### src/rtl/md_pkg.sv
// Shared types and constants for the HI/LO multiply/divide sequencer.
package md_pkg;

  localparam int WIDTH     = 32;
  localparam int DIV_CNT_W = $clog2(WIDTH) + 1;

  typedef enum logic [1:0] {
    IDLE = 2'd0,
    MUL  = 2'd1,
    DIV  = 2'd2,
    FIX  = 2'd3
  } md_state_t;

endpackage

### src/rtl/div_step.sv
// One restoring-division iteration on unsigned magnitudes: shift in the next
// dividend bit, trial-subtract the divisor, keep the difference if non-negative.
module div_step #(
  parameter int WIDTH = 32
) (
  input  logic [WIDTH-1:0] rem_in,
  input  logic [WIDTH-1:0] quo_in,
  input  logic [WIDTH-1:0] divisor,
  output logic [WIDTH-1:0] rem_out,
  output logic [WIDTH-1:0] quo_out
);

  logic [WIDTH:0] shifted;
  logic [WIDTH:0] diff;

  // quo_in holds the unconsumed dividend bits in its top and accumulated
  // quotient bits in its bottom, so one register serves both roles.
  always_comb begin
    shifted = {rem_in, quo_in[WIDTH-1]};
    diff    = shifted - {1'b0, divisor};
    if (!diff[WIDTH]) begin
      rem_out = diff[WIDTH-1:0];
      quo_out = {quo_in[WIDTH-2:0], 1'b1};
    end else begin
      rem_out = shifted[WIDTH-1:0];
      quo_out = {quo_in[WIDTH-2:0], 1'b0};
    end
  end

endmodule

### src/rtl/muldiv_seq.sv
// HI/LO multiply/divide sequencer: fixed-latency signed multiply, WIDTH-cycle
// signed restoring divide with a sign-fixup cycle, and the HI/LO stall logic.
module muldiv_seq #(
  parameter int WIDTH   = 32,
  parameter int MUL_LAT = 2
) (
  input  logic             clk,
  input  logic             reset,
  input  logic             multE,
  input  logic             divE,
  input  logic             flushE,
  input  logic             rdreqD,
  input  logic [WIDTH-1:0] srcaE,
  input  logic [WIDTH-1:0] srcbE,
  output logic [WIDTH-1:0] hi,
  output logic [WIDTH-1:0] lo,
  output logic             busy,
  output logic             stallMD
);

  import md_pkg::*;

  localparam int CNT_MAX = (WIDTH > MUL_LAT) ? WIDTH : MUL_LAT;
  localparam int CNT_W   = $clog2(CNT_MAX) + 1;

  md_state_t          state_q, state_d;
  logic [CNT_W-1:0]   cnt_q, cnt_d;
  logic [WIDTH-1:0]   srca_q, srca_d;
  logic [WIDTH-1:0]   srcb_q, srcb_d;
  logic [WIDTH-1:0]   rem_q, rem_d;
  logic [WIDTH-1:0]   quo_q, quo_d;
  logic [WIDTH-1:0]   dvs_q, dvs_d;
  logic [WIDTH-1:0]   hi_q, hi_d;
  logic [WIDTH-1:0]   lo_q, lo_d;

  logic               start;
  logic [WIDTH-1:0]   step_rem, step_quo;
  logic signed [2*WIDTH-1:0] prod_now;
  logic signed [2*WIDTH-1:0] prod_final;

  assign busy    = (state_q != IDLE);
  assign stallMD = busy & (multE | divE | rdreqD);
  assign start   = (multE | divE) & ~flushE & ~busy;
  assign hi      = hi_q;
  assign lo      = lo_q;

  div_step #(.WIDTH(WIDTH)) u_div_step (
    .rem_in  (rem_q),
    .quo_in  (quo_q),
    .divisor (dvs_q),
    .rem_out (step_rem),
    .quo_out (step_quo)
  );

  assign prod_now = $signed(srca_q) * $signed(srcb_q);

  // Operands are stable for the whole MUL state, so the pipeline just
  // retimes the product; its last stage is valid on the final MUL cycle.
  generate
    if (MUL_LAT > 1) begin : g_pipe
      logic signed [2*WIDTH-1:0] pipe_q [MUL_LAT-1];
      always_ff @(posedge clk) begin
        if (reset) begin
          for (int i = 0; i < MUL_LAT-1; i++) pipe_q[i] <= '0;
        end else begin
          pipe_q[0] <= prod_now;
          for (int i = 1; i < MUL_LAT-1; i++) pipe_q[i] <= pipe_q[i-1];
        end
      end
      assign prod_final = pipe_q[MUL_LAT-2];
    end else begin : g_nopipe
      assign prod_final = prod_now;
    end
  endgenerate

  always_comb begin
    state_d = state_q;
    cnt_d   = cnt_q;
    srca_d  = srca_q;
    srcb_d  = srcb_q;
    rem_d   = rem_q;
    quo_d   = quo_q;
    dvs_d   = dvs_q;
    hi_d    = hi_q;
    lo_d    = lo_q;
    case (state_q)
      IDLE: begin
        if (start) begin
          srca_d = srcaE;
          srcb_d = srcbE;
          cnt_d  = '0;
          if (multE) begin
            state_d = MUL;
          end else begin
            state_d = DIV;
            rem_d   = '0;
            quo_d   = srcaE[WIDTH-1] ? -srcaE : srcaE;
            dvs_d   = srcbE[WIDTH-1] ? -srcbE : srcbE;
          end
        end
      end
      MUL: begin
        if (cnt_q == CNT_W'(MUL_LAT-1)) begin
          state_d      = IDLE;
          cnt_d        = '0;
          {hi_d, lo_d} = prod_final;
        end else begin
          cnt_d = cnt_q + 1'b1;
        end
      end
      DIV: begin
        rem_d = step_rem;
        quo_d = step_quo;
        if (cnt_q == CNT_W'(WIDTH-1)) begin
          state_d = FIX;
          cnt_d   = '0;
        end else begin
          cnt_d = cnt_q + 1'b1;
        end
      end
      FIX: begin
        state_d = IDLE;
        if (srcb_q == '0) begin
          lo_d = '1;
          hi_d = srca_q;
        end else begin
          lo_d = (srca_q[WIDTH-1] ^ srcb_q[WIDTH-1]) ? -quo_q : quo_q;
          hi_d = srca_q[WIDTH-1] ? -rem_q : rem_q;
        end
      end
      default: state_d = IDLE;
    endcase
  end

  always_ff @(posedge clk) begin
    if (reset) begin
      state_q <= IDLE;
      cnt_q   <= '0;
      srca_q  <= '0;
      srcb_q  <= '0;
      rem_q   <= '0;
      quo_q   <= '0;
      dvs_q   <= '0;
      hi_q    <= '0;
      lo_q    <= '0;
    end else begin
      state_q <= state_d;
      cnt_q   <= cnt_d;
      srca_q  <= srca_d;
      srcb_q  <= srcb_d;
      rem_q   <= rem_d;
      quo_q   <= quo_d;
      dvs_q   <= dvs_d;
      hi_q    <= hi_d;
      lo_q    <= lo_d;
    end
  end

endmodule

### config.mk
export PLATFORM = ihp-sg13g2
export DESIGN_NAME = muldiv_seq
export DESIGN_NICKNAME = d
export VERILOG_FILES = /design/src/rtl/md_pkg.sv /design/src/rtl/div_step.sv /design/src/rtl/muldiv_seq.sv
export SDC_FILE = /design/constraint.sdc
export NUM_CORES = 2
export LEC_CHECK = 0
export ABC_AREA = 1
export BUFFER_PORTS_ARGS = -buffer_cell sg13g2_buf_1
export CAP_MARGIN = 25
export CORE_ASPECT_RATIO = 0.6
export CORE_MARGIN = 35
export CORE_UTILIZATION = 55
export CTS_CLUSTER_SIZE = 6
export DETAILED_ROUTE_END_ITERATION = 6
export PLACE_DENSITY = 0.83
export SLEW_MARGIN = 20
export SYNTH_ARGS = -nofsm -noshare
export SYNTH_HDL_FRONTEND = slang
export SYNTH_SLANG_ARGS = --single-unit
### constraint.sdc
create_clock -name clk -period 4.54 [get_ports clk]
set_input_delay 0.908 -clock clk [delete_from_list [all_inputs] [get_ports clk]]
set_output_delay 0.908 -clock clk [all_outputs]
set_load 0.05 [all_outputs]
# --- Word level (Yosys, flattened, before mapping) ---
# Memory sizes are Yosys's and may differ from the RTL's.
# Index checks and enable logic that the tools add are counted.
# W data, S select, Z words.
word_totals:
  reg_bits: 232
  ramBits: 64
  output_inout_bits: 66
  mem_count: 1
memory_table:
  columns: ["name", "words", "word_bits", "read_ports", "rd_clocked_by_memory_dff", "write_ports", "line_no", "rtl"]
  rows:
  - ["g_pipe.pipe_q", 1, 64, 1, 0, 1, "muldiv_seq.sv:61", "logic signed [2*WIDTH-1:0] pipe_q [MUL_LAT-1];"]
classes:
  n_addsub: 6
  mul: 1
  n_eq_ne: 9
  n_mux: 32
  n_bitwise: 9
  n_reduce_logical: 13
op_table:
  columns: ["cell", "count"]
  rows:
  - ["$mux W32", 13]
  - ["$pmux W32 S2", 4]
  - ["$neg A32 Y32", 4]
  - ["$mul A32 B32 Y64", 1]
  - ["$mux W64", 1]
  - ["$reduce_or A64 Y1", 1]
  - ["$sub A33 B32 Y33", 1]
  - ["$logic_not A32 Y1", 1]
  - ["$mux W6", 3]
  - ["$pmux W6 S3", 1]
  - ["$reduce_and A3 Y1", 3]
  - ["$mux W2", 4]
  - ["$ne A2 B2 Y1 const B", 4]
  - ["$pmux W2 S4", 1]
  - ["$add A6 B1 Y6 const B", 1]
  - ["$eq A6 B1 Y1 const B", 1]
  - ["$eq A6 B5 Y1 const B", 1]
  - ["$reduce_and A2 Y1", 3]
  - ["$reduce_bool A2 Y1", 3]
  - ["$mux W1", 5]
  - ["$eq A2 B2 Y1 const B", 2]
  - ["$and A1 B1 Y1", 3]
  - ["$not A1 Y1", 3]
  - ["$reduce_bool A3 Y1", 1]
  - ["other kinds (4)", 5]

# --- Longest topological paths before layout ---
logic_depth:
  depth_word: 5
  mapped_depth: 74
  mapped_depth_nobuf: 71

# --- Hierarchy ---
# From an unflattened synthesis, not the netlist that was laid out.
unflattened:
  cells_unflattened: 9843
  area_unflattened_um2: 108076.7
modules_own_cells:
  columns: ["mod", "instances", "cells_each", "area_each_um2", "seq_area_each_um2"]
  rows:
  - ["muldiv_seq", 1, 9460, 104542.7, 14500.7]
  - ["div_step", 1, 383, 3534.0, 0.0]

# --- Worst setup path before layout ---
# No wires, ideal clock.
synth_path:
  kind: "register to register"
  from: "register srca_q[1]"
  to: "memory g_pipe.pipe_q[0][63] (netlist name)"
  setup_ns: 0.119
  t_arrival_ns: 4.403
  required_time_ns: 4.421
  path_slack_ns: 0.018
  stages_incl_launch_ff: 51
  path_buffers: 4
  path_cell_list: "dfrbpq_1 > buf_16 > buf_16 > buf_16 > buf_16 > nand2_2 > xor2_1 > xor2_1 > xnor2_1 > xnor2_1 > xor2_1 > xor2_1 > xor2_1 > xor2_1 > xor2_1 > xor2_1 > xor2_1 > xor2_1 > (+15 left out) > nand2_2 > nand2_2 > nand2_2 > nand2_2 > nand2_2 > nand2_2 > nand2_2 > nand2_2 > nand2_2 > nand2_2 > nand2_2 > nand2_2 > nand2_2 > nand2_2 > nand2_2 > nand2_1 > nand2b_2 > nor2b_2"
synth_via:
  elab_chain_cells: 2
synth_lines:
  columns: ["item", "line_no", "rtl"]
  rows:
  - ["start: declaration", "muldiv_seq.sv:28", "logic [WIDTH-1:0] srca_q, srca_d;"]
  - ["start signal: assignment", "muldiv_seq.sv:149", "srca_q <= srca_d;"]
  - ["$mul A32 B32 Y64", "muldiv_seq.sv:55", "assign prod_now = $signed(srca_q) * $signed(srcb_q);"]
  - ["$mux W64 (no line)", null, null]
  - ["end: declaration", "muldiv_seq.sv:61", null]
# Every way passes these cells.

# --- Final worst setup path ---
layout_path:
  from: "register srca_q[10]"
  to: "memory g_pipe.pipe_q[0][53] (netlist name)"
# The elaborated chain is that of the path after synthesis.

==> out/results.tsv <==
metric	value	unit
outcome	finished, violations left	
failing checks	setup timing	
Syn. warnings	1	
GP Congestion	0.559	
max-cap violations	0	
Final setup viols	81	
via/cell ratio	6.64	
CP Max Fanout	5	
slowest library cell on the worst path	xnor2_1	
total number of vias	89900	
non-filler cells, final	13600	
max-fanout violation count	0	
Final Power	35.2	mW
initial antenna violation count	4	
Overall Global Routing Usage	0.170	
Starting Density	0.556	
Crit path top cell by count	nand2_2	
Worst Skew	0.0223	ns
Synth Area per Inst	11.0	um^2
Hold Crit Start	lo[7]	
top layer in use	Metal5	
full die area	266000	um^2
worst vdd ir	17500	uV
remaining global-route overflow	0	
hold crit path type	flop to flop	
Reg2Reg Depth	50	
DRT antenna net count	0	
first-pass GRT wire length	549000	um
CTS tree	built	
Synth Cell Area	108000	um^2
vias in the first global route	77100	
largest net degree at the start of global routing	9	
Final Max Tran Viols	0	
CP startpoint	srca_q[10]	
clk slew on worst S/H paths	0.03	ns
drt drc	0	
Crit. path cell count	50	
wl on Metal2	155000	um
Skew-Pair Late Insertion Delay	0.31	ns
Placed Area	131000	um^2
Seq/Total Area, Yosys	0.134	
critical path capture point	g_pipe.pipe_q[0][53]	
drt total wl	418000	um
FF-to-FF setup slack	-2.01	ns
ratio of cells with drive above 1 in the final layout	0.0829	
WS Path Type	flop to flop	
dpl hpwl	271000	um
RSZ-0062 raised after global routing	true	
drt first pass iters	7	
tap cells	0	
core area	195000	um^2
Slew @ Worst Pin	0.557	ns
Synth top area share	0.152	
synth top area cells	xor2_1 (15%), xnor2_1 (14%), dfrbpq_1 (13%)	
H-tree Lvls	3	
PwrDens	250	nW/um^2
worst endpoint required time	4.70	ns
CP Launch Type	flop	
post-synthesis cell count	9811	
Crit path buffers/inverters	11	
I/O pin count	136	
Tmin final	6.55	ns
Critical Path End Type	flop	
DR WL Metal3	153000	um
critical path arrival	6.71	ns
post-layout util	0.723	
Metal4 Wirelength	98500	um
clock sinks	296	
critical path's top delay family	XOR/XNOR gates	
WL/cell	30.8	um
design area	141000	um^2
FP Rows	90	
Layout fillers	7948	
Crit path largest cell delay	0.32	ns
Peak Freq	153	MHz
fin nets	13600	
Placed Cells	12900	
RR Startpoint	srca_q[10]	
final worst path period share	1.44	
Detailed Route Iter0 Violations	12500	
Die Y	414	um
Leakage	4610	nW
Final Hold Fails	0	
Final WS setup	-2.01	ns
Distinct cells, synth	36	
Port Buffers	135	
root buffer cell	buf_16	
Num CTS Buffers	59	
Die X	643	um
reg-to-reg endpoint	g_pipe.pipe_q[0][53]	
Area growth syn-to-layout	30.1	%
Post-CTS Hold Fix Bufs	0	
relative slew slack	0.778	
largest area contributor in the netlist	xor2_1	
flops & latches, synth	296	
Max Root-Sink Buffers	3	
## cell families (layout without fill, tap and decap cells)
logic type | count (synthesis) | in the layout | share of synthesized area
buffers and inverters | 1542 | 4983 | 0.113
other | 1 | 300 | 0.0000671
XOR/XNOR | 2145 | 2145 | 0.288
AND/OR/NAND/NOR | 3921 | 3921 | 0.293
flip-flops | 296 | 296 | 0.134
AO/OA/AOI/OAI | 1906 | 1906 | 0.173
## flip-flops by register name (all words and copies together), names as in the netlist
name,flops
g_pipe.pipe_q,64
dvs_q,32
hi,32
lo,32
quo_q,32
rem_q,32
srca_q,32
srcb_q,32
cnt_q,6
state_q,2
## power by group
group	switching [mW]	total (mW)	internal (mW)
clock	1.11	3.19	2.08
combinational	15.8	27.5	11.7
sequential	0.245	4.49	4.24
total	17.1	35.2	18.0
## worst min path at each step
stage	slack, ns	endpoint	cells past startpoint
6_report	0.31	lo[7]	2
5_1_grt	0.32	quo_q[20]	2
2_1_floorplan	0.28	dvs_q[2]	2
3_3_place_gp	0.29	lo[10]	2
3_5_place_dp	0.30	lo[7]	2
4_1_cts	0.30	lo[31]	2
## cell usage after synthesis (all sizes together)
cell,number
a221oi,17
nand3b,12
a21o,319
or3,4
inv,953
nor3,73
nand2,1918
nand4,5
nand3,256
tiehi,1
buf,589
dfrbpq,296
xor2,1130
o21ai,516
a21oi,1022
and2,279
nor4,4
a22oi,32
or2,17
xnor2,1015
nand2b,297
nor2,862
nor2b,194
## routing by layer
metal   vias to the layer above  track usage
Metal5                        -      0.00339
Metal3                    11800        0.251
Metal2                    38600        0.381
Metal1                    37900            -
Metal4                     1686       0.0634
## cell type report
type	count	area [um^2]	area share
Multi-Input combinational cell	7972	82500	0.586
Timing Repair Buffer	3964	33400	0.237
Sequential cell	296	14500	0.103
Inverter	953	5300	0.0376
Clock buffer	65	2950	0.0209
Tie cell	296	2150	0.0153
Antenna cell	4	21.8	0.000155
Clock inverter	1	10.9	0.0000773
## cells in the final DEF, fill, tap and decap left out, drive strengths merged, types with 256 or more instances in the layout
cell type	n
nand2b	297
o21ai	516
xnor2	1015
dfrbpq	296
nand2	1918
a21oi	1022
inv	954
xor2	1130
buf	4029
a21o	319
tiehi	296
and2	279
nor2	862
nand3	256
## stage by stage
stage | setup TNS (ns) | setup slack (ns) | hold WS (ns)
6_report | -88.75 | -2.01 | 0.306
5_1_grt | -87.84 | -2.00 | 0.324
4_1_cts | -7.28 | -0.433 | 0.304
3_5_place_dp | -27.79 | -0.929 | 0.297
3_3_place_gp | -4.60 | -0.417 | 0.292
2_1_floorplan | 0 | 0.0181 | 0.278
## worst reg2reg max path: cells and delay by family, from the launching register on
kind	cells	stage delay, ns
AOI/OAI and AO/OA	6	0.84
buffers and inverters	11	1.14
and+or+nand+nor	23	1.70
DFF	1	0.27
xor gates and xnor gates	10	2.49
## timing repair
| action | 4_1_cts | 5_1_grt |
|---|---|---|
| endpoints found under the setup margin | 70 | 86 |
| pin swaps | 199 | 346 |
| setup buffers | 340 | 277 |
| gates resized for setup | 152 | 265 |
(Power assumes the default switching activity.)
